$ cat src/rtl/adau_i2c_init_sequencer.sv
// rtl/adau_i2c_init_sequencer.sv - boot-time ADAU codec register writer over an I2C byte engine
// Waits for codec power-up, then streams START/addr/reg_hi/reg_lo/data/STOP per ROM entry with NACK retries.
module adau_i2c_init_sequencer #(
  parameter int         NUM_CMDS     = 16,
  parameter logic [6:0] DEV_ADDR     = 7'h38,
  parameter int         STARTUP_WAIT = 120000,
  parameter int         MAX_RETRIES  = 3
) (
  input  logic        clk,
  input  logic        reset,
  output logic [7:0]  rom_index,
  input  logic [23:0] rom_data,
  output logic [1:0]  i2c_cmd,
  output logic [7:0]  i2c_byte,
  output logic        i2c_cmd_valid,
  input  logic        i2c_cmd_ready,
  input  logic        i2c_done,
  input  logic        i2c_nack,
  output logic        adau_init_done,
  output logic        adau_init_error
);

  localparam int WAIT_W = ($clog2(STARTUP_WAIT) > 17) ? $clog2(STARTUP_WAIT) : 17;
  localparam logic [WAIT_W-1:0] WAIT_LAST   = WAIT_W'(STARTUP_WAIT - 1);
  localparam logic [7:0]        LAST_INDEX  = 8'(NUM_CMDS - 1);
  localparam logic [3:0]        RETRY_LIMIT = 4'(MAX_RETRIES);

  localparam logic [1:0] CMD_START = 2'd0;
  localparam logic [1:0] CMD_WRITE = 2'd1;
  localparam logic [1:0] CMD_STOP  = 2'd2;

  localparam logic [2:0] PH_START  = 3'd0;
  localparam logic [2:0] PH_DEV    = 3'd1;
  localparam logic [2:0] PH_REG_HI = 3'd2;
  localparam logic [2:0] PH_REG_LO = 3'd3;
  localparam logic [2:0] PH_DATA   = 3'd4;
  localparam logic [2:0] PH_STOP   = 3'd5;

  typedef enum logic [2:0] {
    S_WAIT,
    S_ISSUE,
    S_WAIT_DONE,
    S_ABORT_STOP,
    S_ABORT_WAIT,
    S_DONE,
    S_ERROR
  } state_t;

  state_t            state_q, state_d;
  logic [WAIT_W-1:0] wait_cnt_q, wait_cnt_d;
  logic [7:0]        rom_index_q, rom_index_d;
  logic [3:0]        retry_q, retry_d;
  logic [2:0]        phase_q, phase_d;
  logic              done_seen_q, done_seen_d;
  logic              nack_seen_q, nack_seen_d;
  logic              phase_is_write;
  logic              waiting;

  assign phase_is_write = (phase_q >= PH_DEV) && (phase_q <= PH_DATA);
  assign waiting        = (state_q == S_WAIT_DONE) || (state_q == S_ABORT_WAIT);

  // Completion is registered and only captured while waiting, so a pulse
  // coinciding with the acceptance cycle can never be mistaken for this command's.
  always_comb begin
    done_seen_d = i2c_done && waiting;
    nack_seen_d = i2c_done && i2c_nack && (state_q == S_WAIT_DONE) && phase_is_write;
  end

  always_comb begin
    i2c_cmd_valid = 1'b0;
    i2c_cmd       = CMD_START;
    i2c_byte      = 8'h00;
    if (state_q == S_ISSUE) begin
      i2c_cmd_valid = 1'b1;
      case (phase_q)
        PH_START: i2c_cmd = CMD_START;
        PH_DEV: begin
          i2c_cmd  = CMD_WRITE;
          i2c_byte = {DEV_ADDR, 1'b0};
        end
        PH_REG_HI: begin
          i2c_cmd  = CMD_WRITE;
          i2c_byte = rom_data[23:16];
        end
        PH_REG_LO: begin
          i2c_cmd  = CMD_WRITE;
          i2c_byte = rom_data[15:8];
        end
        PH_DATA: begin
          i2c_cmd  = CMD_WRITE;
          i2c_byte = rom_data[7:0];
        end
        default: i2c_cmd = CMD_STOP;
      endcase
    end else if (state_q == S_ABORT_STOP) begin
      i2c_cmd_valid = 1'b1;
      i2c_cmd       = CMD_STOP;
    end
  end

  always_comb begin
    state_d     = state_q;
    wait_cnt_d  = wait_cnt_q;
    rom_index_d = rom_index_q;
    retry_d     = retry_q;
    phase_d     = phase_q;
    case (state_q)
      S_WAIT: begin
        if (wait_cnt_q == WAIT_LAST) begin
          state_d = S_ISSUE;
          phase_d = PH_START;
        end else begin
          wait_cnt_d = wait_cnt_q + WAIT_W'(1);
        end
      end
      S_ISSUE: begin
        if (i2c_cmd_ready) state_d = S_WAIT_DONE;
      end
      S_WAIT_DONE: begin
        if (done_seen_q) begin
          if (nack_seen_q) begin
            state_d = S_ABORT_STOP;
          end else if (phase_q != PH_STOP) begin
            phase_d = phase_q + 3'd1;
            state_d = S_ISSUE;
          end else begin
            retry_d = 4'd0;
            if (rom_index_q == LAST_INDEX) begin
              state_d = S_DONE;
            end else begin
              rom_index_d = rom_index_q + 8'd1;
              phase_d     = PH_START;
              state_d     = S_ISSUE;
            end
          end
        end
      end
      S_ABORT_STOP: begin
        if (i2c_cmd_ready) state_d = S_ABORT_WAIT;
      end
      S_ABORT_WAIT: begin
        if (done_seen_q) begin
          if (retry_q < RETRY_LIMIT) begin
            retry_d = retry_q + 4'd1;
            phase_d = PH_START;
            state_d = S_ISSUE;
          end else begin
            state_d = S_ERROR;
          end
        end
      end
      S_DONE:  state_d = S_DONE;
      S_ERROR: state_d = S_ERROR;
      default: state_d = S_WAIT;
    endcase
  end

  always_ff @(posedge clk) begin
    if (reset) begin
      state_q     <= S_WAIT;
      wait_cnt_q  <= '0;
      rom_index_q <= 8'd0;
      retry_q     <= 4'd0;
      phase_q     <= PH_START;
      done_seen_q <= 1'b0;
      nack_seen_q <= 1'b0;
    end else begin
      state_q     <= state_d;
      wait_cnt_q  <= wait_cnt_d;
      rom_index_q <= rom_index_d;
      retry_q     <= retry_d;
      phase_q     <= phase_d;
      done_seen_q <= done_seen_d;
      nack_seen_q <= nack_seen_d;
    end
  end

  assign rom_index       = rom_index_q;
  assign adau_init_done  = (state_q == S_DONE);
  assign adau_init_error = (state_q == S_ERROR);

endmodule

$ cat config.mk
export PLATFORM = ihp-sg13g2
export DESIGN_NAME = adau_i2c_init_sequencer
export DESIGN_NICKNAME = d
export VERILOG_FILES = /design/src/rtl/adau_i2c_init_sequencer.sv
export SDC_FILE = /design/constraint.sdc
export NUM_CORES = 1
export LEC_CHECK = 0
export ABC_AREA = 1
export BUFFER_PORTS_ARGS = -buffer_cell sg13g2_buf_2
export CAP_MARGIN = 5
export CORE_MARGIN = 18
export CORE_UTILIZATION = 30
export CTS_CLUSTER_DIAMETER = 80
export DETAILED_ROUTE_END_ITERATION = 8
export PLACE_DENSITY_LB_ADDON = 0.2
export SETUP_SLACK_MARGIN = 0.4
export SLEW_MARGIN = 25
export SYNTH_ARGS = -nofsm -noshare
export SYNTH_HDL_FRONTEND = slang
export SYNTH_SLANG_ARGS = --single-unit
$ cat constraint.sdc
create_clock -name clk -period 1.1 [get_ports clk]
set_clock_uncertainty 0.05 [all_clocks]
set_input_delay 0.055 -clock clk [delete_from_list [all_inputs] [get_ports clk]]
set_output_delay 0.055 -clock clk [all_outputs]
set_load 0.05 [all_outputs]
# Word level (Yosys, flattened, before mapping)
# Index checks and enable logic that the tools add are counted.
[word_totals] word_cells=87 inputBits=29 reg_bits=37
[classes] n_reduce_logical=16 bitwise_logic=4 n_mux=31 eq_ne=22 magnitude_cmp=3 add_sub_neg=4
[ops] cell="2-to-1 mux 3 bit" n=16
[ops] cell="case mux 8 bit (4 select lines)" n=1
[ops] cell="case mux 3 bit (7 select lines)" n=1
[ops] cell="2-to-1 mux 4 bit" n=5
[ops] cell="adder 17 x 1 -> 17 bit (second input constant)" n=1
[ops] cell="equality test 17 bit (second input constant)" n=1
[ops] cell="inequality test 2 bit (second input constant)" n=7
[ops] cell="equality test 3 x 2 -> 1 bit (second input constant)" n=4
[ops] cell="equality test 3 bit (second input constant)" n=4
[ops] cell="AND reduction 5 bit" n=2
[ops] cell="case mux 3 bit (3 select lines)" n=1
[ops] cell="adder 8 x 1 -> 8 bit (second input constant)" n=1
[ops] cell="equality test 8 x 4 -> 1 bit (second input constant)" n=1
[ops] cell="2-to-1 mux 8 bit" n=1
[ops] cell="case mux 4 bit (2 select lines)" n=1
[ops] cell="AND reduction 7 bit" n=1
[ops] cell="equality test 3 x 1 -> 1 bit (second input constant)" n=2
[ops] cell="logical NOT 3 bit" n=2
[ops] cell="inequality test 3 bit (second input constant)" n=2
[ops] cell="AND reduction 6 bit" n=1
[ops] cell="logical AND 1 bit" n=5
[ops] cell="adder 4 x 1 -> 4 bit (second input constant)" n=1
[ops] cell="< comparator 4 x 2 -> 1 bit (second input constant)" n=1
[ops] cell="2-to-1 mux 2 bit" n=2
[ops] cell="other kinds (12)" n=16

# Longest topological paths before layout
# Gate-level depths: netlist of run 1.
[logic_depth] depth_word=6 mapped_depth=11 depth_no_buf=10

# Worst setup path before layout of run 1
# OpenSTA, ideal clock, no wires.
[synth_timing] path_kind="flip-flop to output port" startpoint="reg state_q[0]" endpoint="out i2c_cmd[1]" arrival_ns=1.478 path_stages_with_launch=5 required_time_ns=0.995 slack_ns=-0.483 cell_sequence="dfrbpq_1 > inv_1 > nor2_1 > nand2_1 > o21ai_1"
[synth_between] elab_chain_len=3 elab_cells_between_ends=4
[synth_rtl] element="start: declaration" line_no="49" source="state_t state_q, state_d;"
[synth_rtl] element="start signal: assignment" line_no="168" source="state_q <= state_d;"
[synth_rtl] element="equality test 3 x 2 -> 1 bit" line_no="95" source="end else if (state_q == S_ABORT_STOP) begin"
[synth_rtl] element="2-to-1 mux 2 bit" line_no="95"
[synth_rtl] element="2-to-1 mux 2 bit *" line_no="73" source="if (state_q == S_ISSUE) begin"
[synth_rtl] element="end: declaration" line_no="13" source="output logic [1:0] i2c_cmd,"
# Mark *: on every way between the ends. The rest lies on a longest branch, timed or not.

# Worst setup path after layout of run 1
[layout_timing] startpoint="reg phase_q[0]" endpoint="out i2c_byte[6]"
[layout_between] elab_chain_len=3 elab_cells_between_ends=6
[layout_rtl] element="start: declaration" line_no="53" source="logic [2:0] phase_q, phase_d;"
[layout_rtl] element="start signal: assignment" line_no="172" source="phase_q <= phase_d;"
[layout_rtl] element="equality test 3 bit, or another cell as far along" line_no="75" source="case (phase_q)"
[layout_rtl] element="case mux 8 bit (4 select lines) *" line_no="75"
[layout_rtl] element="2-to-1 mux 8 bit *" line_no="73"
[layout_rtl] element="end: declaration" line_no="14" source="output logic [7:0] i2c_byte,"
# Marks and branches as above.

==> flow_metrics.env, run 1 <==
export IMPL_max_slew_margin=0.914
export IMPL_finalPower_mw=4.64
export IMPL_routed_via_density=4.95
export IMPL_cts_root_buf="buf_4"
export IMPL_drt_iter0_markers=100
export IMPL_hold_depth=4
export IMPL_antenna_found_initial=0
export IMPL_num_antenna_cells=0
export IMPL_layout_setup_ws_ns=-0.113
export IMPL_final_nets=546
export IMPL_dieHeight_um=152
export IMPL_ioPinCount=50
export IMPL_timing_critical_path_mode_cell="buf_8"
export IMPL_fillerInstances=754
export IMPL_startpoint_type="flop"
export IMPL_cp_cell_sequence="buf_8 > buf_1 > nand2_2 > nor2_2 > buf_8 > a22oi_1 > a21oi_1 > buf_4"
export IMPL_yosys_top_cells_area="dfrbpq_1 (45%), nand2_1 (11%), nor2_1 (5.8%)"
export IMPL_cellLeakagePower_nw=432
export IMPL_hold_viol=0
export IMPL_die_w_um=152
export IMPL_start_util=0.308
export IMPL_clock_latency_ns=0.22
export IMPL_p_clk_frac=0.139
export IMPL_ir_drop_v=0.00928
export IMPL_status="complete, but fails checks"
export IMPL_maxCapViolCount=0
export IMPL_post_drt_wl_per_cell_um=19.1
export IMPL_crit_path_end_kind="primary output"
export IMPL_path_class="reg2out"
export IMPL_io_buffers=49
export IMPL_clk_path_buf_depth=2
export IMPL_grt_pass1_wl_um=15500
export IMPL_wirelength_um=9910
export IMPL_syn2layout_area_growth_pct=73.5
export IMPL_finalCoreUtilization=0.535
export IMPL_cts_sinks=37
export IMPL_crit_family="buffers and inverters"
export IMPL_core_sq_mm=0.0131
export IMPL_die_area_sq_mm=0.0231
export IMPL_worstPathRequired_ns=1.00
export IMPL_power_density_mw_per_mm2=664
export IMPL_fmax_mhz=824
export IMPL_cp_depth=8
export IMPL_cp_num_buf_inv=4
export IMPL_hold_class="in2reg"
export IMPL_max_stage_delay_ns=0.20
export IMPL_cts_clk_slew_worst_paths_ns=0.04
export IMPL_seq_area_sq_mm=0.00185
export IMPL_critPathSlowestCell="dfrbpq_2"
export IMPL_violations="setup timing"
export IMPL_rsz0062_at_grt="yes"
export IMPL_yosysWarnings=1
export IMPL_layout_min_cycle_time_ns=1.21
export IMPL_p_int_mw=3.31
export IMPL_layout_drive_gt1_share=0.444
export IMPL_seqPwrFrac=0.440
export IMPL_period_share=1.10
export IMPL_n_tap_cell=0
export IMPL_p_sw_frac=0.286
export IMPL_numCtsBuffers=9
export IMPL_drtPass1Iterations=4
export IMPL_synth_ff_latch_count=37
export IMPL_avgSynthCellArea_sq_um=13.3
export IMPL_switching_power_mw=1.33
export IMPL_dp_cells=449
export IMPL_seq_area_frac_synth=0.450
export IMPL_hpwl_um=6930
export IMPL_final_max_slew_viol_count=0
export IMPL_synth_area_sq_mm=0.00403
export IMPL_synth_top_area_share=0.450
export IMPL_cts_tree="built"
export IMPL_power_frac_comb=0.422
export IMPL_arrival_ns=1.11
export IMPL_multi_input_area_sq_mm=0.00237
export IMPL_cp_max_fo=8
export IMPL_first_global_vias=2623
export IMPL_rows=30
export IMPL_setup_violations=44
export IMPL_worstMarginPinSlew_ns=0.216
export IMPL_setup_tns_ns=-2.94
export IMPL_htree_levels=3
export IMPL_gp_congestion=0.583
export IMPL_synthCells=303
export IMPL_grt_max_degree=9
export IMPL_reg2reg_depth=8
export IMPL_dp_slack_ns=-0.0743
export IMPL_synth_cell_types=26
export IMPL_num_vias=2572
export IMPL_stdcell_count=520
export IMPL_grt_total_usage=0.0575
export IMPL_drv_fanout=0
export IMPL_final_antenna_net_count=0
export IMPL_grt_overflow=0
export IMPL_route_detailed_drc=0
export IMPL_synth_flop_cell="dfrbpq_1"
export IMPL_synth_area_leader_cell="dfrbpq_1"
## placed cells by master (no fill, tap or decap), drive strengths merged, types with 10 or more instances in the layout
master  instances
nor2           37
nor2b          19
nand2          61
tiehi          37
o21ai          10
nand3          18
a21oi          25
inv            41
dfrbpq         37
nor3           23
buf           180
## synth_stat cells, types with 3 or more instances
| library cell | n |
|---|---|
| nand2_1 | 59 |
| nor2b_1 | 19 |
| xnor2_1 | 5 |
| a22oi_1 | 8 |
| nand2b_1 | 8 |
| inv_1 | 35 |
| nor2_1 | 32 |
| o21ai_1 | 10 |
| nand3_1 | 18 |
| dfrbpq_1 | 37 |
| buf_1 | 3 |
| nor2_2 | 5 |
| a21oi_1 | 25 |
| nor3_1 | 23 |
## final timing paths
check / startpoint / end / slack [ns]
worst min-delay path: i2c_cmd_ready / state_q[0]$_SDFFE_PP0P_ / 0.02
worst max-delay path: phase_q[0]$_SDFFE_PP0P_ / i2c_byte[6] / -0.11
worst max register to register: wait_cnt_q[4]$_SDFFE_PP0P_ / wait_cnt_q[11]$_SDFFE_PP0P_ / -0.11
worst min register to register: retry_q[1]$_SDFFE_PP0P_ / retry_q[1]$_SDFFE_PP0P_ / 0.24
## what timing repair did
| item | CTS | global route |
|---|---|---|
| resized for setup | 108 | 67 |
| hold buffers | 3 | 0 |
| endpoints found under the setup margin | 57 | 58 |
| pin swaps | 43 | 43 |
| setup buffers | 31 | 23 |
| endpoints found under the hold margin | 5 | 0 |
## per-stage QoR
| step | cell area, sq um | hold WS [ns] |
|---|---|---|
| 2_1_floorplan | 4440 | 0.0943 |
| 3_3_place_gp | 5330 | 0.163 |
| 3_5_place_dp | 5330 | 0.162 |
| 4_1_cts | 6420 | 0.0155 |
| 5_1_grt | 6990 | 0.00351 |
| 6_report | 6990 | 0.0192 |
## sequential cells by signal, summed over array words and instances, names as in the netlist
register / flops
rom_index: 8
nack_seen_q: 1
phase_q: 3
retry_q: 4
wait_cnt_q: 17
state_q: 3
done_seen_q: 1
## area by class of cell
cell class,count,area share
Clock buffer,11,0.0208
Clock inverter,3,0.00234
Inverter,38,0.0382
Multi-Input combinational cell,222,0.339
Sequential cell,37,0.265
Tie cell,37,0.0384
Timing Repair Buffer,172,0.296
## routing by layer
layer	vias up	global-route usage	routed length, um
Metal5	-	0	14
Metal3	27	0.0868	3860
Metal1	1410	-	-
Metal2	1133	0.151	5890
Metal4	2	0	141
## logic make-up after synthesis
family                    synth area share
and+or+nand+nor                      0.350
AOI/OAI and AO/OA                    0.108
buffers and inverters               0.0693
DFF                                  0.450
xor gates and xnor gates            0.0216
other                              0.00180
## power groups by stage
stage / clock [mW] / combinational (mW) / sequential [mW]
global route: 0.733 / 2.11 / 2.05
finish: 0.643 / 1.96 / 2.04
CTS: 0.670 / 1.60 / 2.04
global placement: 0 / 1.18 / 2.05
detailed placement: 0 / 1.19 / 2.05
floorplan: 0 / 0.714 / 2.06
## worst register-to-register path, stage delays in order, from the launching register on
cell	delay [ns]
dfrbpq_2	0.20
nand3_1	0.10
nor3_2	0.13
nand3_1	0.18
nor3_2	0.16
buf_1	0.11
nand3_1	0.08
nand2_1	0.05
nor2b_1	0.04
No activity file was read; power rests on OpenSTA's default activity.
==> run 2, diff against run 1 <==
clock period = 1.3 ns   (was 1.1 ns; I/O delays follow)
==> run 2 against run 1 <==
The run now ends clean. Clock-buffer cell count up 2. Global-route usage down 0.17 points. Power down 21%. Final area down 7.7%. Die area unchanged. Sequential power down 14%. Hold slack better by 0.024 ns. Critical path depth up 2. Largest cell class unchanged.
==> flow_metrics.env, run 2 (synthesis results as in run 1) <==
export IMPL_status="finished, final reports clean"
export IMPL_cts_sinks=37
export IMPL_grt_total_usage=0.0558
export IMPL_drt_metal2_wl_um=5710
export IMPL_grt_overflow=0
export IMPL_numCtsBuffers=9
export IMPL_max_slew_margin=0.906
export IMPL_cellLeakagePower_nw=446
export IMPL_max_flop_register="wait_cnt_q"
export IMPL_arrival_ns=1.29
export IMPL_fillerInstances=814
export IMPL_grt_pass1_wl_um=15000
export IMPL_final_nets=511
export IMPL_gp_congestion=0.576
export IMPL_crit_path_end_kind="flop"
export IMPL_largest_reg_flops=17
export IMPL_multi_input_area_sq_mm=0.00241
export IMPL_fmax_mhz=814
export IMPL_r2r_end="rom_index[3]$_SDFFE_PP0P_"
export IMPL_cts_clk_slew_worst_paths_ns=0.04
export IMPL_finalPower_mw=3.65
export IMPL_layout_drive_gt1_share=0.474
export IMPL_worstMarginPinSlew_ns=0.237
export IMPL_power_density_mw_per_mm2=566
export IMPL_wl_metal4_um=179
export IMPL_start_util=0.308
export IMPL_num_antenna_cells=0
export IMPL_htree_levels=3
export IMPL_seq_area_sq_mm=0.00185
export IMPL_die_area_sq_mm=0.0231
export IMPL_die_w_um=152
export IMPL_setup_violations=0
export IMPL_ioPinCount=50
export IMPL_drt_iter0_markers=127
export IMPL_dp_slack_ns=0.0352
export IMPL_num_vias=2458
export IMPL_whs_ns=0.0434
export IMPL_r2r_slack_ns=0.07
export IMPL_cts_root_buf="buf_4"
export IMPL_placed_area_sq_mm=0.00493
export IMPL_dieHeight_um=152
export IMPL_metal3_length_um=3910
export IMPL_hold_viol=0
export IMPL_rows=30
export IMPL_layout_setup_ws_ns=0.0720
export IMPL_cts_tree="built"
export IMPL_startpoint_type="flop"
export IMPL_layout_commonest_cell="buf_1"
export IMPL_io_buffers=49
export IMPL_clock_latency_ns=0.23
export IMPL_clk_path_buf_depth=2
export IMPL_n_tap_cell=0
export IMPL_reg2reg_depth=10
export IMPL_endpoint="rom_index[3]$_SDFFE_PP0P_"
export IMPL_top_layer="Metal4"
export IMPL_final_antenna_net_count=0
export IMPL_drv_fanout=0
export IMPL_core_sq_mm=0.0131
export IMPL_ir_drop_v=0.00809
export IMPL_path_class="reg2reg"
export IMPL_post_drt_wl_per_cell_um=20.1
export IMPL_cp_startpoint="state_q[2]$_SDFFE_PP0P_"
export IMPL_routed_via_density=5.05
export IMPL_layout_min_cycle_time_ns=1.23
export IMPL_grt_max_degree=9
export IMPL_hpwl_um=6710
export IMPL_route_detailed_drc=0
export IMPL_cp_max_fo=4
export IMPL_design_area_sq_mm=0.00645
export IMPL_maxCapViolCount=0
export IMPL_setup_tns_ns=0
export IMPL_final_max_slew_viol_count=0
export IMPL_worstPathRequired_ns=1.37
export IMPL_rsz0062_at_grt="yes"
export IMPL_syn2layout_area_growth_pct=60.2
export IMPL_hold_class="in2reg"
export IMPL_r2r_start="state_q[2]$_SDFFE_PP0P_"
export IMPL_first_global_vias=2455
export IMPL_drtPass1Iterations=4
export IMPL_wirelength_um=9800
export IMPL_final_cell_mix="buf_1 (62), buf_2 (51), tiehi (37)"
export IMPL_antenna_found_initial=0
export IMPL_hp_start="i2c_cmd_ready"
export IMPL_period_share=0.945
[run 2: cell types whose count changed in the layout (fill, tap and decap cells not counted), sizes merged]
cell  delta
buf     -33
[run 2: final cells by class]
| type | instances | share of cell area |
|---|---|---|
| Sequential cell | 37 | 0.287 |
| Clock inverter | 3 | 0.00253 |
| Multi-Input combinational cell | 222 | 0.374 |
| Timing Repair Buffer | 137 | 0.230 |
| Tie cell | 37 | 0.0416 |
| Inverter | 38 | 0.0396 |
| Clock buffer | 13 | 0.0247 |
[run 2: worst min-delay path by stage]
stage / to / slack [ns] / cells past startpoint
2_1_floorplan: nack_seen_q$_SDFF_PP0_ / 0.10 / 2
3_3_place_gp: phase_q[2]$_SDFFE_PP0P_ / 0.19 / 2
3_5_place_dp: phase_q[1]$_SDFFE_PP0P_ / 0.19 / 2
4_1_cts: state_q[0]$_SDFFE_PP0P_ / 0.02 / 4
5_1_grt: state_q[0]$_SDFFE_PP0P_ / 0.04 / 4
6_report: state_q[0]$_SDFFE_PP0P_ / 0.04 / 4
[run 2: report_power, final]
part	switching [mW]	internal [mW]
logic	0.730	0.598
clock network	0.283	0.295
registers	0.0664	1.68
total	1.08	2.57
[run 2: worst max-delay path, cell delays in order (launching register included)]
cell and delay (ns):
dfrbpq_2 0.20, nor2_2 0.10, nand2_2 0.10, nor2_2 0.08, nand3_1 0.14, nor2_2 0.12
inv_4 0.05, nor2_2 0.11, nand3_1 0.09, nand2_1 0.05, nor2_2 0.03
[run 2: what timing repair did]
action / CTS / global route
resized for setup: 73 / 76
setup buffers: 39 / 33
pin swaps: 39 / 42
endpoints found under the hold margin: 7 / 0
hold buffers: 3 / 0
setup endpoints to repair: 48 / 49
[run 2: through the flow]
stage / instances / utilization
after floorplan: 339 / -
after global placement: 396 / 0.377
after detailed placement: 396 / 0.377
after CTS: 454 / 0.443
after global routing: 487 / 0.494
final: 487 / 0.494
[run 2: layer usage]
layer   track usage  vias up
Metal2        0.146     1071
Metal5            0        -
Metal3       0.0846       39
Metal4            0        0
Metal1            -     1348
==> run 3, diff against run 2 <==
CORE_UTILIZATION = 40   (was 30)
==> run 3 against run 2 <==
Critical path depth is the same. Clock-buffer cell count shrank 1. Sequential power is essentially flat. Routed wire length grew 1.2%. Power grew 5.3%. Critical endpoint is now phase_q[0]$_SDFFE_PP0P_.
==> flow_metrics.env, run 3 (synthesis results as in run 1) <==
export IMPL_status="finished, final reports clean"
export IMPL_io_buffers=49
export IMPL_power_density_mw_per_mm2=577
export IMPL_worstMarginPinSlew_ns=0.191
export IMPL_hpwl_um=6140
export IMPL_hold_class="in2reg"
export IMPL_rows=26
export IMPL_multi_input_area_sq_mm=0.00241
export IMPL_reg2reg_depth=10
export IMPL_hp_start="i2c_cmd_ready"
export IMPL_r2r_slack_ns=0.01
export IMPL_finalCoreUtilization=0.679
export IMPL_placed_area_sq_mm=0.00493
export IMPL_syn2layout_area_growth_pct=65.4
export IMPL_crit_family="simple AND/OR/NAND/NOR gates"
export IMPL_hold_viol=0
export IMPL_critPathSlowestCell="dfrbpq_2"
export IMPL_layout_setup_ws_ns=0.0112
export IMPL_seq_area_sq_mm=0.00185
export IMPL_hold_end="state_q[0]$_SDFFE_PP0P_"
export IMPL_ir_drop_v=0.00455
export IMPL_largest_reg_flops=17
export IMPL_r2r_start="state_q[2]$_SDFFE_PP0P_"
export IMPL_final_max_slew_viol_count=0
export IMPL_num_vias=2582
export IMPL_cts_root_buf="buf_4"
export IMPL_wirelength_um=9920
export IMPL_max_flop_register="wait_cnt_q"
export IMPL_routed_via_density=5.11
export IMPL_drv_fanout=0
export IMPL_dp_cells=397
export IMPL_cts_clk_slew_worst_paths_ns=0.04
export IMPL_clock_latency_ns=0.22
export IMPL_gp_congestion=0.436
export IMPL_fillerInstances=479
export IMPL_maxCapViolCount=0
export IMPL_final_nets=530
export IMPL_n_tap_cell=0
export IMPL_post_drt_wl_per_cell_um=19.6
export IMPL_fmax_mhz=776
export IMPL_grt_pass1_wl_um=14600
export IMPL_finalPower_mw=3.85
export IMPL_antenna_found_initial=0
export IMPL_route_detailed_drc=0
export IMPL_period_share=0.991
export IMPL_ioPinCount=50
export IMPL_arrival_ns=1.34
export IMPL_path_class="reg2reg"
export IMPL_layout_drive_gt1_share=0.475
export IMPL_start_util=0.411
export IMPL_layout_min_cycle_time_ns=1.29
export IMPL_hold_depth=4
export IMPL_cellLeakagePower_nw=247
export IMPL_worstPathRequired_ns=1.35
export IMPL_numCtsBuffers=9
export IMPL_whs_ns=0.0359
export IMPL_grt_overflow=0
export IMPL_cp_num_buf_inv=3
export IMPL_max_stage_delay_ns=0.20
export IMPL_stdcell_count=505
export IMPL_dp_slack_ns=0.0739
export IMPL_grt_total_usage=0.0696
export IMPL_design_area_sq_mm=0.00666
export IMPL_dieHeight_um=136
export IMPL_setup_violations=0
export IMPL_clk_path_buf_depth=2
export IMPL_startpoint_type="flop"
export IMPL_crit_path_end_kind="flop"
export IMPL_htree_levels=3
export IMPL_rsz0062_at_grt="yes"
export IMPL_cts_sinks=37
export IMPL_drtPass1Iterations=4
export IMPL_first_global_vias=2444
export IMPL_cp_max_fo=4
export IMPL_final_antenna_net_count=0
export IMPL_die_w_um=136
export IMPL_cts_tree="built"
export IMPL_grt_max_degree=9
export IMPL_layout_commonest_cell="buf_1"
export IMPL_die_area_sq_mm=0.0186
export IMPL_num_antenna_cells=0
export IMPL_max_slew_margin=0.924
export IMPL_cp_cell_sequence="nor2_2 > buf_1 > buf_2 > buf_2 > a22oi_1 > nand2b_1 > nor2_2 > nand2_2 > nand2_2 > nor2b_2"
export IMPL_core_sq_mm=0.00981
export IMPL_drt_iter0_markers=231
export IMPL_setup_tns_ns=0
export IMPL_r2r_end="phase_q[0]$_SDFFE_PP0P_"
export IMPL_final_cell_mix="buf_1 (71), buf_2 (58), tiehi (37)"
[run 3: how the worst max path moves through the flow]
stage | start | end | cells past startpoint
CTS | wait_cnt_q[11]$_SDFFE_PP0P_ | phase_q[0]$_SDFFE_PP0P_ | 9
global placement | state_q[1]$_SDFFE_PP0P_ | phase_q[1]$_SDFFE_PP0P_ | 9
detailed placement | state_q[0]$_SDFFE_PP0P_ | rom_index[3]$_SDFFE_PP0P_ | 10
floorplan | state_q[0]$_SDFFE_PP0P_ | i2c_cmd[1] | 4
global route | state_q[2]$_SDFFE_PP0P_ | phase_q[0]$_SDFFE_PP0P_ | 10
finish | state_q[2]$_SDFFE_PP0P_ | phase_q[0]$_SDFFE_PP0P_ | 10
[run 3: cell type report]
cell class	count	area share
Sequential cell	37	0.278
Inverter	38	0.0397
Multi-Input combinational cell	222	0.361
Timing Repair Buffer	156	0.255
Clock buffer	12	0.0229
Clock inverter	3	0.00245
Tie cell	37	0.0403
[run 3: worst reg2reg max path, stage delays in order, from the launching register on]
cell and delay [ns]:
dfrbpq_2 0.20, nor2_2 0.11, buf_1 0.09, buf_2 0.07, buf_2 0.07, a22oi_1 0.07
nand2b_1 0.15, nor2_2 0.13, nand2_2 0.10, nand2_2 0.04, nor2b_2 0.09
[run 3: what timing repair did]
| action | CTS | global route |
|---|---|---|
| hold buffers | 3 | 0 |
| pin swaps | 53 | 55 |
| setup buffers | 65 | 25 |
| cloned | 0 | 0 |
| gates resized for setup | 102 | 65 |
| endpoints found under the hold margin | 5 | 0 |
| setup endpoints to repair | 48 | 50 |
[run 3: routing by layer]
layer | vias to the layer above | global-route usage | wire [um]
Metal5 | - | 0 | 0
Metal4 | 0 | 0 | 488
Metal3 | 77 | 0.0944 | 3630
Metal2 | 1122 | 0.197 | 5800
Metal1 | 1383 | - | -
[run 3: power breakdown]
part	switching, mW	total (mW)	internal (mW)
Combinational	0.797	1.55	0.752
Clock	0.271	0.557	0.286
Sequential	0.0599	1.74	1.68
